$ cat src/rtl/mem_port_arbiter_pkg.sv
// Shared types for the two-master memory port arbiter: FSM states and master ids.
package arb_def;

    typedef enum logic [1:0] {
        IDLE,
        WAIT_GNT,
        WAIT_RVALID
    } arb_state_t;

    typedef logic master_id_t;

    localparam master_id_t MASTER_INSTR = 1'b0;
    localparam master_id_t MASTER_DATA  = 1'b1;

endpackage

$ cat src/rtl/mem_port_arbiter_pick.sv
// Combinational winner selection for the two masters.
// MEM_ARB_ROUND_ROBIN_EN: ties go to the master that did not win last; otherwise data wins.
module arb_pick
    import arb_def::*;
(
    input  logic       m0_req,
    input  logic       m1_req,
    input  master_id_t last_winner,
    output logic       valid,
    output master_id_t winner
);

    always_comb begin
        valid  = m0_req | m1_req;
        winner = MASTER_INSTR;
        if (m0_req && m1_req) begin
`ifdef MEM_ARB_ROUND_ROBIN_EN
            winner = ~last_winner;
`else
            winner = MASTER_DATA;
`endif
        end else if (m1_req) begin
            winner = MASTER_DATA;
        end
    end

endmodule

$ cat src/rtl/mem_port_arbiter.sv
// Two-master arbiter in front of the data cache port; one transaction outstanding,
// downstream request registered and held until grant. Tie policy set by MEM_ARB_ROUND_ROBIN_EN.
module mem_port_arbiter
    import arb_def::*;
#(
    parameter int ADDR_WIDTH = 16,
    parameter int DATA_WIDTH = 32
) (
    input  logic                    clk_i,
    input  logic                    rst_ni,

    input  logic                    m0_req_i,
    output logic                    m0_gnt_o,
    output logic                    m0_rvalid_o,
    input  logic [ADDR_WIDTH-1:0]   m0_addr_i,
    input  logic                    m0_we_i,
    input  logic [DATA_WIDTH/8-1:0] m0_be_i,
    input  logic [DATA_WIDTH-1:0]   m0_wdata_i,
    output logic [DATA_WIDTH-1:0]   m0_rdata_o,

    input  logic                    m1_req_i,
    output logic                    m1_gnt_o,
    output logic                    m1_rvalid_o,
    input  logic [ADDR_WIDTH-1:0]   m1_addr_i,
    input  logic                    m1_we_i,
    input  logic [DATA_WIDTH/8-1:0] m1_be_i,
    input  logic [DATA_WIDTH-1:0]   m1_wdata_i,
    output logic [DATA_WIDTH-1:0]   m1_rdata_o,

    output logic                    out_req_o,
    output logic [ADDR_WIDTH-1:0]   out_addr_o,
    output logic                    out_we_o,
    output logic [DATA_WIDTH/8-1:0] out_be_o,
    output logic [DATA_WIDTH-1:0]   out_wdata_o,
    input  logic                    out_gnt_i,
    input  logic                    out_rvalid_i,
    input  logic [DATA_WIDTH-1:0]   out_rdata_i
);

    arb_state_t state;
    master_id_t owner;
    master_id_t last_winner;
    logic       pick_valid;
    master_id_t pick_winner;

    logic [1:0]                 gnt_q;
    logic [1:0]                 rvalid_q;
    logic [1:0][DATA_WIDTH-1:0] rdata_q;

    arb_pick u_pick (
        .m0_req      (m0_req_i),
        .m1_req      (m1_req_i),
        .last_winner (last_winner),
        .valid       (pick_valid),
        .winner      (pick_winner)
    );

    always_ff @(posedge clk_i or negedge rst_ni) begin
        if (!rst_ni) begin
            state       <= IDLE;
            owner       <= MASTER_INSTR;
            last_winner <= MASTER_DATA;
            out_req_o   <= 1'b0;
            out_addr_o  <= '0;
            out_we_o    <= 1'b0;
            out_be_o    <= '0;
            out_wdata_o <= '0;
            gnt_q       <= '0;
            rvalid_q    <= '0;
            rdata_q     <= '0;
        end else begin
            // Master-side outputs are single-cycle pulses; rdata is zero outside rvalid.
            gnt_q    <= '0;
            rvalid_q <= '0;
            rdata_q  <= '0;
            case (state)
                IDLE: begin
                    if (pick_valid) begin
                        owner       <= pick_winner;
                        out_req_o   <= 1'b1;
                        out_addr_o  <= pick_winner ? m1_addr_i  : m0_addr_i;
                        out_we_o    <= pick_winner ? m1_we_i    : m0_we_i;
                        out_be_o    <= pick_winner ? m1_be_i    : m0_be_i;
                        out_wdata_o <= pick_winner ? m1_wdata_i : m0_wdata_i;
                        state       <= WAIT_GNT;
                    end
                end
                WAIT_GNT: begin
                    if (out_gnt_i) begin
                        out_req_o    <= 1'b0;
                        out_addr_o   <= '0;
                        out_we_o     <= 1'b0;
                        out_be_o     <= '0;
                        out_wdata_o  <= '0;
                        gnt_q[owner] <= 1'b1;
                        last_winner  <= owner;
                        if (out_rvalid_i) begin
                            rvalid_q[owner] <= 1'b1;
                            rdata_q[owner]  <= out_rdata_i;
                            state           <= IDLE;
                        end else begin
                            state <= WAIT_RVALID;
                        end
                    end
                end
                WAIT_RVALID: begin
                    if (out_rvalid_i) begin
                        rvalid_q[owner] <= 1'b1;
                        rdata_q[owner]  <= out_rdata_i;
                        state           <= IDLE;
                    end
                end
                default: state <= IDLE;
            endcase
        end
    end

    assign m0_gnt_o    = gnt_q[0];
    assign m1_gnt_o    = gnt_q[1];
    assign m0_rvalid_o = rvalid_q[0];
    assign m1_rvalid_o = rvalid_q[1];
    assign m0_rdata_o  = rdata_q[0];
    assign m1_rdata_o  = rdata_q[1];

endmodule

$ cat config.mk
export PLATFORM = asap7
export DESIGN_NAME = mem_port_arbiter
export DESIGN_NICKNAME = d
export VERILOG_FILES = /design/src/rtl/mem_port_arbiter_pkg.sv /design/src/rtl/mem_port_arbiter_pick.sv /design/src/rtl/mem_port_arbiter.sv
export SDC_FILE = /design/constraint.sdc
export NUM_CORES = 1
export LEC_CHECK = 0
export ABC_AREA = 1
export BUFFER_PORTS_ARGS = -buffer_cell BUFx3_ASAP7_75t_R
export CORE_ASPECT_RATIO = 1.2
export CORE_MARGIN = 2
export CORE_UTILIZATION = 30
export CORNER = TC
export CTS_CLUSTER_SIZE = 24
export DETAILED_ROUTE_END_ITERATION = 10
export PLACE_DENSITY_LB_ADDON = 0.25
export SLEW_MARGIN = 30
export SYNTH_ARGS = -nofsm -noshare
export SYNTH_HDL_FRONTEND = slang
export SYNTH_SLANG_ARGS = --single-unit
export TNS_END_PERCENT = 50
$ cat constraint.sdc
# times in ps, capacitances in fF
create_clock -name clk_i -period 220 [get_ports clk_i]
set_input_delay 22 -clock clk_i [delete_from_list [all_inputs] [get_ports clk_i]]
set_output_delay 22 -clock clk_i [all_outputs]
set_load 0.5 [all_outputs]
Word level (Yosys, flattened, before mapping)
Cells that the tools add are included.
Widths: inputs -> output; s select.
{"block": "classes", "mux": 37, "magnitude_cmp": 2, "n_eq_ne": 5, "n_reduce_logical": 7, "bitwise_logic": 2}
{"operator": "$mux 32", "n": 4}
{"operator": "$mux 64", "n": 2}
{"operator": "$pmux 64 s2", "n": 1}
{"operator": "$and 64x64->64", "n": 1}
{"operator": "$pmux 32 s2", "n": 1}
{"operator": "$mux 16", "n": 3}
{"operator": "$demux 32 s1", "n": 1}
{"operator": "$pmux 16 s2", "n": 1}
{"operator": "$mux 2", "n": 8}
{"operator": "$mux 4", "n": 3}
{"operator": "$pmux 4 s2", "n": 1}
{"operator": "$mux 1", "n": 7}
{"operator": "$ne 2x2->1 const B", "n": 3}
{"operator": "$pmux 2 s3", "n": 1}
{"operator": "$reduce_and 3->1", "n": 2}
{"operator": "$pmux 1 s2", "n": 2}
{"operator": "$pmux 2 s2", "n": 1}
{"operator": "$eq 2x1->1 const B", "n": 1}
{"operator": "$eq 2x2->1 const B", "n": 1}
{"operator": "$logic_and 1x1->1", "n": 2}
{"operator": "$logic_not 2->1", "n": 1}
{"operator": "$lt 1x2->1 const B", "n": 1}
{"operator": "$reduce_and 2->1", "n": 1}
{"operator": "$reduce_bool 2->1", "n": 1}
{"operator": "3 further kinds", "n": 3}
{"block": "word_totals", "output_inout_bits": 122, "wordCells": 64, "in_bits": 144, "ff_bits": 125}

Depth between registers and ports, before layout
Gate-level depths: netlist of run 1.
{"block": "depth", "ltp_word": 8, "ltp_mapped": 7, "ltp_nobuf": 5}

Cells and area by module
From an unflattened synthesis of run 1, not the netlist that was laid out.
{"block": "unflattened", "cells_unflattened": 719, "hier_area_um2": 97.773}
{"module": "mem_port_arbiter", "seq_area_each_um2": 47.764, "area_per_inst_um2": 97.438, "cells_each": 715, "n_inst": 1}
{"module": "arb_pick", "seq_area_each_um2": 0.000, "area_per_inst_um2": 0.335, "cells_each": 4, "n_inst": 1}

Worst setup path after synthesis of run 1
No wires, ideal clock.
{"block": "synth_path", "kind": "reg-to-reg", "from": "register state[1]", "to": "register out_addr_o[0]", "setup_slack_ps": -3.1, "period_less_slack_ps": 223.1, "path_stages_with_launch": 6, "arrival_time_ps": 196.2, "path_buffers": 1, "setup_ps": 26.9, "cell_sequence": "DFFASRHQNx1 -> AND2x2 -> NAND2x2 -> NAND2x2 -> BUFx4f -> OAI21x1"}
{"block": "synth_via", "elab_chain_cells": 3}
{"item": "start, declared", "line": "mem_port_arbiter.sv:40", "text": "arb_state_t state;"}
{"item": "start signal, assigned", "line": "mem_port_arbiter.sv:60", "text": "state <= IDLE;"}
{"item": "start signal, assigned", "line": "mem_port_arbiter.sv:85", "text": "state <= WAIT_GNT;"}
{"item": "start signal, assigned", "line": "mem_port_arbiter.sv:100", "text": "state <= IDLE;"}
{"item": "$eq 2x1->1 / $logic_not 2->1 (equally long branches)", "line": "mem_port_arbiter.sv:76", "text": "case (state)"}
{"item": "$ne 2x2->1 (no line) / $reduce_bool 2->1 (equally long branches)"}
{"item": "$reduce_and 3->1 (no line)"}
{"item": "end signal, assigned", "line": "mem_port_arbiter.sv:81", "text": "out_addr_o <= pick_winner ? m1_addr_i : m0_addr_i;"}
{"item": "end, declared", "line": "mem_port_arbiter.sv:31", "text": "output logic [ADDR_WIDTH-1:0] out_addr_o,"}
Parallel ways exist; a longest one is shown, timed or not.
A chain may end at the register's enable or synchronous reset.

Final worst setup path of run 1
{"block": "layout_path", "from": "register state[0]", "to": "register rdata_q, in the netlist m0_rdata_o[7]"}
{"block": "layout_via", "elab_chain_cells": 2}
{"item": "$eq 2x2->1 / $eq 2x1->1 (equally long branches)", "line": "mem_port_arbiter.sv:76"}
{"item": "$pmux 64 s2 (*)", "line": "mem_port_arbiter.sv:76"}
{"item": "end signal, assigned by index", "line": "mem_port_arbiter.sv:99", "text": "rdata_q[owner] <= out_rdata_i;"}
{"item": "end signal, assigned by index", "line": "mem_port_arbiter.sv:109", "text": "rdata_q[owner] <= out_rdata_i;"}
{"item": "end, declared", "line": "mem_port_arbiter.sv:48", "text": "logic [1:0][DATA_WIDTH-1:0] rdata_q;"}
Every way passes the cells marked *; elsewhere a longest branch is shown, timed or not.

==> results.yml, run 1 <==
synth:
  synth_warnings: 1
  synth-seq-area-share_pct: 49.66
  post_synth.cell_area_avg_um2: 0.1412
  syn-cell-area_um2: 95.43
  synth.lib_cells_used.distinct: 19
  synth.ff_latch_count: 125
  number_of_cells_produced_by_synthesis: 676
pwr:
  power.density_nw_per_um2: 18440
  internal_power_w: 0.001875
  leakage_nw: 121.8
  share_seq_of_total_power_pct: 31.4
  clockPowerShare_pct: 24.9
  ir_worst_vdd_mv: 8.382
  power_switching_w: 0.001064
  switching_share_pct: 36.21
  combinational_share_of_power_pct: 43.7
finish:
  layout.cells.non_filler: 1557
  flow.area_growth_from_synthesis_pct: 67.07
  ratio_of_cells_with_drive_above_1_in_the_final_layout_pct: 47.07
  nNetsFinal: 1546
  final_cell_area_um2: 159.4
  fillers: 1595
  n_antenna_cell: 0
grt:
  groute.usage.overall_pct: 6.937
  grt_max_degree: 52
  vias_in_the_first_global_route: 7896
  grt_total_ovfl: 0
  grt_pass1_wl_um: 4211
floorplan:
  chipHeight_um: 23.54
  io_pins: 266
  die_w_um: 20.28
  core.rowCount: 71
  floorplan.initialDensity_pct: 30.73
  core_region_area_um2: 310.6
  die_area_um2: 477.4
worst_setup_path:
  critPathLaunchType: "flip-flop"
  worst_setup_path_startpoint: "state[0]$_DFFE_PN0P_"
  critical_path_arrival_ps: 279
  endpoint: "m0_rdata_o[7]$_DFF_PN0_"
  worstReg2RegStart: "state[0]$_DFFE_PN0P_"
  worst_ep_required_time_ps: 280
  timing.critical_path.to_type: "flip-flop"
  worst_path_slowest_cell: "DFFASRHQNx1"
  setup.worst_path.class: "reg -> reg"
  worst_path_largest_cell_delay_ps: 68
  r2r_slack_ps: 0.4
  worstReg2RegEnd: "m0_rdata_o[7]$_DFF_PN0_"
  cp_cell_sequence: "INVx2, BUFx6f, OR2x6, BUFx12f, AOI211x1"
  r2r.worst_path.cells: 5
  worstPathMaxFanout: 20
timing:
  maxSlewViolCount: 0
  rsz0062_at_grt: "yes"
  final_min_period_over_clock_period_pct: 99.82
  relSlewSlack_pct: 61.41
  finalSetupViolCount: 0
  clock-skew-final_ps: 4.942
  fmax_mhz: 4554
  layout_min_cycle_time_ps: 219.6
  hold_viol: 0
  tightestPinTransition_ps: 123.5
hold_path:
  min-delay-path-class: "in -> reg"
  hold_start: "m1_be_i[0]"
clocking:
  cts_tree: "built"
  cts_inserted_buffers: 17
  h_tree_level_count: 4
  clkSinkCount: 125
  clock_tree.root_cell: "BUFx4"
  cts.reportedPaths.clkPinSlew_ps: 16
  insertion_delay_ps: 83
  clock_path_buffers: 2
routing:
  vias: 8428
  detailedRoute.firstIterationViolations: 122
  wirelength_per_cell_um: 1.825
  drc: 0
  ant_nets: 0
  wl_um: 2841
  detail_route.first_pass.iterations: 4
  vias_per_cell: 5.413
  routed-wl-m4_um: 380
  detailroute.wirelength.m3_um: 1326
  detail_route.wirelength.m2_um: 987
status:
  status: "finished clean"
place:
  sum_of_net_half_perimeters_after_detailed_placement_um: 2040
  place_inst: 1198
  io_buffers: 265
  placer_s_final_routability_congestion_estimate: 0.5353
  post_dp_cell_area_um2: 129.3
job:
  max_cap_viol_count: 0
==> power groups by stage <==
stage | Combinational (W) | Sequential (W) | Clock [W]
global placement | 0.00114 | 0.000933 | 0
floorplan | 0.000660 | 0.000920 | 0
detailed placement | 0.00115 | 0.000937 | 0
finish | 0.00128 | 0.000923 | 0.000732
CTS | 0.00123 | 0.000925 | 0.000743
global route | 0.00137 | 0.000936 | 0.000765
==> worst max-delay path: cells and delay by family, from the launching register on <==
family,cells,cell delay [ps]
flip-flops,1,68
AND/OR/NAND/NOR,1,33
AO/OA/AOI/OAI,1,18
buffers and inverters,3,68
==> what timing repair did <==
action | in CTS | in global routing
endpoints found under the hold margin | 222 | 56
hold buffers | 249 | 74
resized for setup | 0 | 12
setup buffers | 0 | 4
endpoints found under the setup margin | 0 | 112
==> sequential cells by signal, indices dropped and copies added (netlist names) <==
register	flops
m0_rdata_o	32
m1_rdata_o	32
out_wdata_o	32
out_addr_o	16
out_be_o	4
gnt_q	2
rvalid_q	2
state	2
out_req_o	1
out_we_o	1
owner	1
==> cells by family after synthesis <==
logic type             share of synthesized area (%)
AOI/OAI and AO/OA                              25.06
buffers and inverters                          13.48
DFF                                            49.66
other                                        0.04584
and+or+nand+nor                                11.76
==> per-layer routing <==
layer	vias up	share of wire, %	GRT usage [%]
M1	3350	-	-
M2	4417	35	14.38
M3	520	47	13.26
M4	139	13	4.003
M5	2	5.2	2.533
M6	0	0	0
M7	-	0	0
==> metrics by stage <==
step / utilization [%] / TNS (ps) / total power [W] / setup slack [ps] / hold WS, ps
after CTS: 49.19 / 0 / 0.002900 / 1.045 / -29.19
after detailed placement: 41.65 / -2.421 / 0.002083 / -0.8646 / 34.11
after global placement: 41.65 / 0 / 0.002078 / 1.571 / 35.56
after floorplan: - / -57.14 / 0.001580 / -1.139 / 0.8373
final: 51.34 / 0 / 0.002940 / 0.3995 / 5.690
after global routing: 51.34 / -275.2 / 0.003068 / -7.612 / 0.9283
==> cell usage in the layout, fill, tap and decap left out, types with 14 or more instances in the layout <==
cell	count
TIEHIx1	125
DFFASRHQNx1	125
NAND2x1	111
BUFx6f	14
AOI211x1	64
INVx1	209
BUFx3	277
OAI21x1	107
BUFx10	21
BUFx2	325
==> how the worst min path moves through the flow <==
stage                             endpoint  slack [ps]  cells past startpoint
5_1_grt          out_addr_o[2]$_DFFE_PN0P_         0.9                      7
4_1_cts        out_wdata_o[23]$_DFFE_PN0P_         -29                      5
3_3_place_gp   out_wdata_o[22]$_DFFE_PN0P_          36                      1
2_1_floorplan           gnt_q[0]$_DFF_PN0_         0.8                      0
6_report           out_be_o[0]$_DFFE_PN0P_           6                      7
3_5_place_dp   out_wdata_o[22]$_DFFE_PN0P_          34                      1
==> cell usage after synthesis <==
| library cell | number | area (um2) |
|---|---|---|
| INVx2 | 2 | 0.1166 |
| BUFx4f | 6 | 0.6998 |
| INVx1 | 209 | 9.142 |
| BUFx2 | 21 | 1.531 |
| TIEHIx1 | 1 | 0.04374 |
| NOR2x2 | 1 | 0.1458 |
| OAI21x1 | 107 | 12.48 |
| OR2x2 | 1 | 0.08748 |
| AOI211x1 | 64 | 11.20 |
| AND2x2 | 2 | 0.1750 |
| NAND3x2 | 1 | 0.2916 |
| AO21x1 | 1 | 0.08748 |
| NAND2x2 | 2 | 0.2916 |
| NOR2x1 | 6 | 0.5249 |
| BUFx3 | 14 | 1.225 |
| DFFASRHQNx1 | 125 | 47.39 |
| BUFx6f | 1 | 0.1458 |
| OAI22x1 | 1 | 0.1458 |
| NAND2x1 | 111 | 9.710 |
==> area by class of cell <==
class	count	area (um2)	share of cell area (%)
Clock buffer	25	4.680	2.936
Clock inverter	7	0.5832	0.3658
Inverter	211	9.258	5.807
Multi-Input combinational cell	297	35.23	22.09
Sequential cell	125	47.39	29.72
Tap cell	142	4.141	2.597
Tie cell	125	5.468	3.429
Timing Repair Buffer	625	52.69	33.05
(Power assumes the default switching activity.)
==> run 2: changes to the inputs <==
Settings changed: PLACE_DENSITY_LB_ADDON 0.25 to unset.
==> run 2 against run 1 <==
Net effect:
- fmax up 2.6%
- wire length rose by 3.2%
- utilization increased by 0.16 points
- sequential power shrank 0.4%
- clock skew shrank 0.77 ps
- clock power shrank 0.5%
- critical path depth stayed put
- final cell count grew 0.77%
==> results.yml, run 2 (synthesized netlist as in run 1, its figures left out) <==
status:
  status: "finished clean"
finish:
  final_cell_area_um2: 159.9
  nNetsFinal: 1558
  layout.cells.most_common: "BUFx2"
  n_antenna_cell: 0
  fillers: 1552
  final_cell_mix: "BUFx2, BUFx3, INVx1"
  flow.area_growth_from_synthesis_pct: 67.59
  ratio_of_cells_with_drive_above_1_in_the_final_layout_pct: 47.58
clocking:
  cts_tree: "built"
  insertion_delay_ps: 83
  clock_path_buffers: 2
  cts_inserted_buffers: 17
  cts.reportedPaths.clkPinSlew_ps: 16
  clkSinkCount: 125
  h_tree_level_count: 4
  clock_tree.root_cell: "BUFx4"
pwr:
  leakage_nw: 121.8
  ir_worst_vdd_mv: 6.817
  total_power_w: 0.002946
  power.density_nw_per_um2: 18420
routing:
  ant_nets: 0
  wl_um: 2931
  drc: 0
  vias_per_cell: 5.450
  detail_route.first_pass.iterations: 4
  vias: 8551
  detailedRoute.firstIterationViolations: 89
  wirelength_per_cell_um: 1.868
floorplan:
  core_region_area_um2: 310.6
  die_area_um2: 477.4
  core.rowCount: 71
  io_pins: 266
  chipHeight_um: 23.54
  die_w_um: 20.28
  floorplan.initialDensity_pct: 30.73
worst_setup_path:
  cp_cell_sequence: "BUFx3, NAND3x2, NAND2x2, BUFx6f, OAI21x1"
  timing.critical_path.to_type: "flip-flop"
  worst_path_slowest_cell: "DFFASRHQNx1"
  critical_path_arrival_ps: 276
  worstPathMaxFanout: 11
  setup.worst_path.class: "reg -> reg"
  critPathLaunchType: "flip-flop"
  worst_ep_required_time_ps: 282
  worst_path_largest_cell_delay_ps: 67
timing:
  fmax_mhz: 4671
  relSlewSlack_pct: 73.33
  layout_min_cycle_time_ps: 214.1
  maxSlewViolCount: 0
  clock-skew-final_ps: 4.173
  tightestPinTransition_ps: 85.35
  rsz0062_at_grt: "yes"
  hold_viol: 0
  finalSetupViolCount: 0
  final_min_period_over_clock_period_pct: 97.32
  setup_slack_ps: 5.901
place:
  io_buffers: 265
  sum_of_net_half_perimeters_after_detailed_placement_um: 2084
  place_ws_ps: 2.435
  post_dp_cell_area_um2: 130.2
  placer_s_final_routability_congestion_estimate: 0.5394
grt:
  grt_max_degree: 39
  groute.usage.overall_pct: 7.057
  grt_total_ovfl: 0
  grt_pass1_wl_um: 4300
  vias_in_the_first_global_route: 8016
job:
  max_cap_viol_count: 0
hold_path:
  min-delay-path-class: "in -> reg"
-- run 2: cell count changes in the layout (fill, tap and decap cells not counted) --
cell,previous run,this run
BUFx24,2,0
BUFx6f,14,26
BUFx2,325,326
INVx4,3,4
INVx3,3,2
BUFx12f,6,2
BUFx3,277,281
NAND2x1,111,110
NAND2x2,2,3
BUFx8,2,3
-- run 2: routing by layer --
metal / wire length (um) / track usage (%) / vias to the layer above
M7: 0 / 0 / -
M2: 1023 / 14.59 / 4544
M5: 133 / 2.541 / 0
M3: 1384 / 13.61 / 496
M4: 390 / 4.003 / 137
M6: 0 / 0 / 0
M1: - / - / 3374
-- run 2: repair_timing --
item,in CTS,in global routing
hold buffers,250,74
resized for setup,0,6
hold endpoints to repair,247,54
pin swaps,1,3
setup buffers,0,5
endpoints found under the setup margin,7,66
-- run 2: path summary, 6_finish.rpt --
path,startpoint,to,cells after the start,slack [ps]
max,state[1]$_DFFE_PN0P_,out_be_o[3]$_DFFE_PN0P_,5,6
min,out_rdata_i[0],m1_rdata_o[0]$_DFF_PN0_,6,6
max reg2reg,state[1]$_DFFE_PN0P_,out_be_o[3]$_DFFE_PN0P_,5,6
min reg2reg,out_wdata_o[7]$_DFFE_PN0P_,out_wdata_o[7]$_DFFE_PN0P_,1,56
max in group asynchronous,rst_ni,m0_rdata_o[15]$_DFF_PN0_,6,111
min in group asynchronous,rst_ni,state[1]$_DFFE_PN0P_,5,8
-- run 2: cell type report --
| type | count | area, um2 | area share, % |
|---|---|---|---|
| Clock buffer | 25 | 4.651 | 2.908 |
| Clock inverter | 7 | 0.5978 | 0.3738 |
| Multi-Input combinational cell | 297 | 35.28 | 22.06 |
| Tap cell | 142 | 4.141 | 2.589 |
| Timing Repair Buffer | 637 | 53.14 | 33.23 |
| Tie cell | 125 | 5.468 | 3.419 |
| Inverter | 211 | 9.258 | 5.789 |
| Sequential cell | 125 | 47.39 | 29.63 |
-- run 2: where the power goes --
part / internal [W] / switching, W / leakage, nW
sequential: 0.000790 / 0.000129 / 19.1
combinational: 0.000644 / 0.000655 / 95.3
clock: 0.000442 / 0.000286 / 7.49
total: 0.00188 / 0.00107 / 122
-- run 2: stage by stage --
step | hold WS [ps] | setup TNS (ps) | util, % | cells
4_1_cts | -28.20 | 0 | 49.47 | 1490
2_1_floorplan | 0.8373 | -57.14 | - | 800
3_3_place_gp | 30.03 | 0 | 41.91 | 1208
6_report | 5.651 | 0 | 51.50 | 1569
3_5_place_dp | 30.19 | 0 | 41.91 | 1208
5_1_grt | 0.03642 | -33.83 | 51.50 | 1569
-- run 2: critical path: cells and delay by family (launching register included) --
family	cells	cell delay [ps]
and+or+nand+nor	2	44
buffers and inverters	2	61
DFF	1	67
AOI/OAI and AO/OA	1	16
==> run 3: changes to the inputs <==
Settings changed: ABC_AREA 1 to unset, CAP_MARGIN set to 40.
==> run 3 against run 2 <==
Net effect:
- global-route usage is essentially flat
- synthesized area up 0.95%
- final area decreased by 5.8%
- synthesized cell count fell by 0.74%
- register-to-register slack got worse by 6 ps
- fmax is 2.7% lower
- sequential power decreased by 26%
- die area is 0.76% higher
- wire length shrank 1.6%
- first-iteration DRC count is 130% higher
- the flow now finishes with violations (negative setup slack)
==> results.yml, run 3 <==
worst_setup_path:
  critical-path-top-cell-by-count: "OA21x2"
  timing.critical_path.to_type: "flip-flop"
  critPathLaunchType: "flip-flop"
  r2r.worst_path.cells: 4
  worstPathMaxFanout: 16
  critPathTopFamily: "compound AO/OA/AOI/OAI gates"
  worst_ep_required_time_ps: 281
  cp_cell_sequence: "OA21x2, OA21x2, BUFx10, OAI22x1"
  setup.worst_path.class: "reg -> reg"
  critical_path_arrival_ps: 281
  worst_path_largest_cell_delay_ps: 75
  worst_path_slowest_cell: "DFFASRHQNx1"
  timing.critical_path.depth: 4
  cp.buffers_inverters: 1
pwr:
  switching_share_pct: 32.64
  leakage_nw: 122.3
  internal_power_w: 0.001527
  combinational_share_of_power_pct: 39.1
  ir_worst_vdd_mv: 5.249
  power.density_nw_per_um2: 15050
  clockPowerShare_pct: 30.8
  power_switching_w: 0.0007398
  share_seq_of_total_power_pct: 30.1
routing:
  wl_um: 2885
  vias: 8526
  detail_route.first_pass.iterations: 4
  vias_per_cell: 5.856
  drc: 0
  detailedRoute.firstIterationViolations: 203
  ant_nets: 0
  wirelength_per_cell_um: 1.981
status:
  status: "finished, violations left"
  failed_checks: "negative setup slack"
timing:
  maxSlewViolCount: 0
  fmax_mhz: 4543
  clock-skew-final_ps: 4.558
  setup_slack_ps: -0.1036
  layout_min_cycle_time_ps: 220.1
  final_min_period_over_clock_period_pct: 100.0
  rsz0062_at_grt: "yes"
  tightestPinTransition_ps: 219.8
  finalSetupViolCount: 1
  hold_viol: 0
  relSlewSlack_pct: 31.32
synth:
  synth_warnings: 1
  yosysTopAreaCell: "DFFASRHQNx1"
  post_synth.cell_area_avg_um2: 0.1436
  synth.lib_cells_used.distinct: 19
  synth.ff_latch_count: 125
  synth-seq-area-share_pct: 49.19
  synth.top_cells.by_count: "INVx1, DFFASRHQNx1, NAND2x1"
  synth-async-reset-ratio_pct: 100.0
  syn-cell-area_um2: 96.33
  netlist.area_leader.share_pct: 49.19
  number_of_cells_produced_by_synthesis: 671
  synth_area_leaders: "DFFASRHQNx1, NAND2x1, OAI22x1"
  synth.most_common_cell: "INVx1"
  ys.flop_type: "DFFASRHQNx1"
grt:
  groute.usage.overall_pct: 7.091
  vias_in_the_first_global_route: 7898
  grt_total_ovfl: 0
  grt_pass1_wl_um: 4355
  grt_max_degree: 108
finish:
  multi_input_area_um2: 37.44
  flow.area_growth_from_synthesis_pct: 56.36
  ratio_of_cells_with_drive_above_1_in_the_final_layout_pct: 58.99
  n_antenna_cell: 0
  nNetsFinal: 1445
  layout.cells.non_filler: 1456
  fillers: 1549
  final_core_utilization_pct: 47.67
  area.sequential_um2: 47.39
  final_cell_area_um2: 150.6
  final_cell_mix: "BUFx3, BUFx2, INVx1"
  layout.cells.most_common: "BUFx3"
clocking:
  h_tree_level_count: 4
  clkSinkCount: 125
  clock_path_buffers: 2
  cts.reportedPaths.clkPinSlew_ps: 16
  cts_tree: "built"
  insertion_delay_ps: 82
  cts_inserted_buffers: 17
  clock_tree.root_cell: "BUFx4"
floorplan:
  io_pins: 266
  floorplan.initialDensity_pct: 30.49
  core_region_area_um2: 316.0
  die_area_um2: 481.0
  chipHeight_um: 23.63
  core.rowCount: 72
  die_w_um: 20.36
place:
  io_buffers: 265
  placer_s_final_routability_congestion_estimate: 0.5380
  sum_of_net_half_perimeters_after_detailed_placement_um: 2014
  post_dp_cell_area_um2: 126.8
  place_inst: 1170
hold_path:
  min-delay-path-class: "in -> reg"
  instance_count_along_the_most_critical_hold_path: 4
job:
  max_cap_viol_count: 0
run 3: cell count changes in the layout (fill, tap and decap cells not counted), sizes merged:
cell	change
NAND2	-6
NOR2	-7
OAI22	+53
OA211	+66
BUF	-90
AND2	+65
NAND3	-1
OA21	+60
AND3	+2
OAI21	-107
INV	-86
AOI211	-64
run 3: stage by stage:
step                hold slack [ps]  total power [W]  setup slack, ps  TNS [ps]
finish                        5.269         0.002267          -0.1036   -0.1036
global route                 0.7526         0.002357           -5.325    -41.40
CTS                          -8.728         0.002279            1.566         0
detailed placement            24.32         0.001493           -2.350    -19.76
global placement              24.56         0.001489            1.190         0
floorplan                    0.8373         0.001201            6.097         0
run 3: final cells by class:
type | count | area share, %
tap | 144 | 2.788
clock buffer | 26 | 3.088
clock inverter | 4 | 0.2033
sequential | 125 | 31.46
multi-input combinational | 358 | 24.86
timing repair buffer | 546 | 30.24
inverter | 128 | 3.736
tie | 125 | 3.630
run 3: cell families after synthesis:
group	share of synthesized area, %
buffers and inverters	11.90
AO/OA/AOI/OAI	22.61
AND/OR/NAND/NOR	16.26
flip-flops	49.19
other	0.04541
run 3: per-layer routing:
layer	global-route usage, %	wire length, um	up-vias
M1	-	-	3272
M2	14.81	1026	4547
M3	13.47	1315	560
M4	4.236	395	147
M5	2.427	146	0
M6	0	0	0
M7	0	0	-
run 3: final timing paths:
path / slack (ps) / start / end
worst max register to register: -0.1 / state[0]$_DFFE_PN0P_ / out_addr_o[0]$_DFFE_PN0P_
worst min-delay path: 5 / out_rdata_i[13] / m0_rdata_o[13]$_DFF_PN0_
worst min register to register: 56 / out_addr_o[4]$_DFFE_PN0P_ / out_addr_o[4]$_DFFE_PN0P_
worst max-delay path: -0.1 / state[0]$_DFFE_PN0P_ / out_addr_o[0]$_DFFE_PN0P_
min in group asynchronous: 8 / rst_ni / out_wdata_o[10]$_DFFE_PN0P_
max in group asynchronous: 108 / rst_ni / m0_rdata_o[18]$_DFF_PN0_
run 3: repair_timing:
| action | 4_1_cts | 5_1_grt |
|---|---|---|
| hold buffers | 241 | 13 |
| resized for setup | 0 | 3 |
| endpoints found under the setup margin | 11 | 74 |
| cloned | 0 | 0 |
| endpoints found under the hold margin | 245 | 13 |
| setup buffers | 1 | 1 |
run 3: worst min-delay path: stages:
cell	delay (ps)
BUFx2	15
BUFx3	16
AND2x2	18
OA211x2	32
run 3: power groups by stage:
| stage | clock network [W] | logic, W | registers (W) |
|---|---|---|---|
| floorplan | 0 | 0.000520 | 0.000681 |
| global placement | 0 | 0.000796 | 0.000693 |
| detailed placement | 0 | 0.000799 | 0.000694 |
| CTS | 0.000711 | 0.000885 | 0.000683 |
| global route | 0.000733 | 0.000936 | 0.000688 |
| finish | 0.000698 | 0.000886 | 0.000682 |
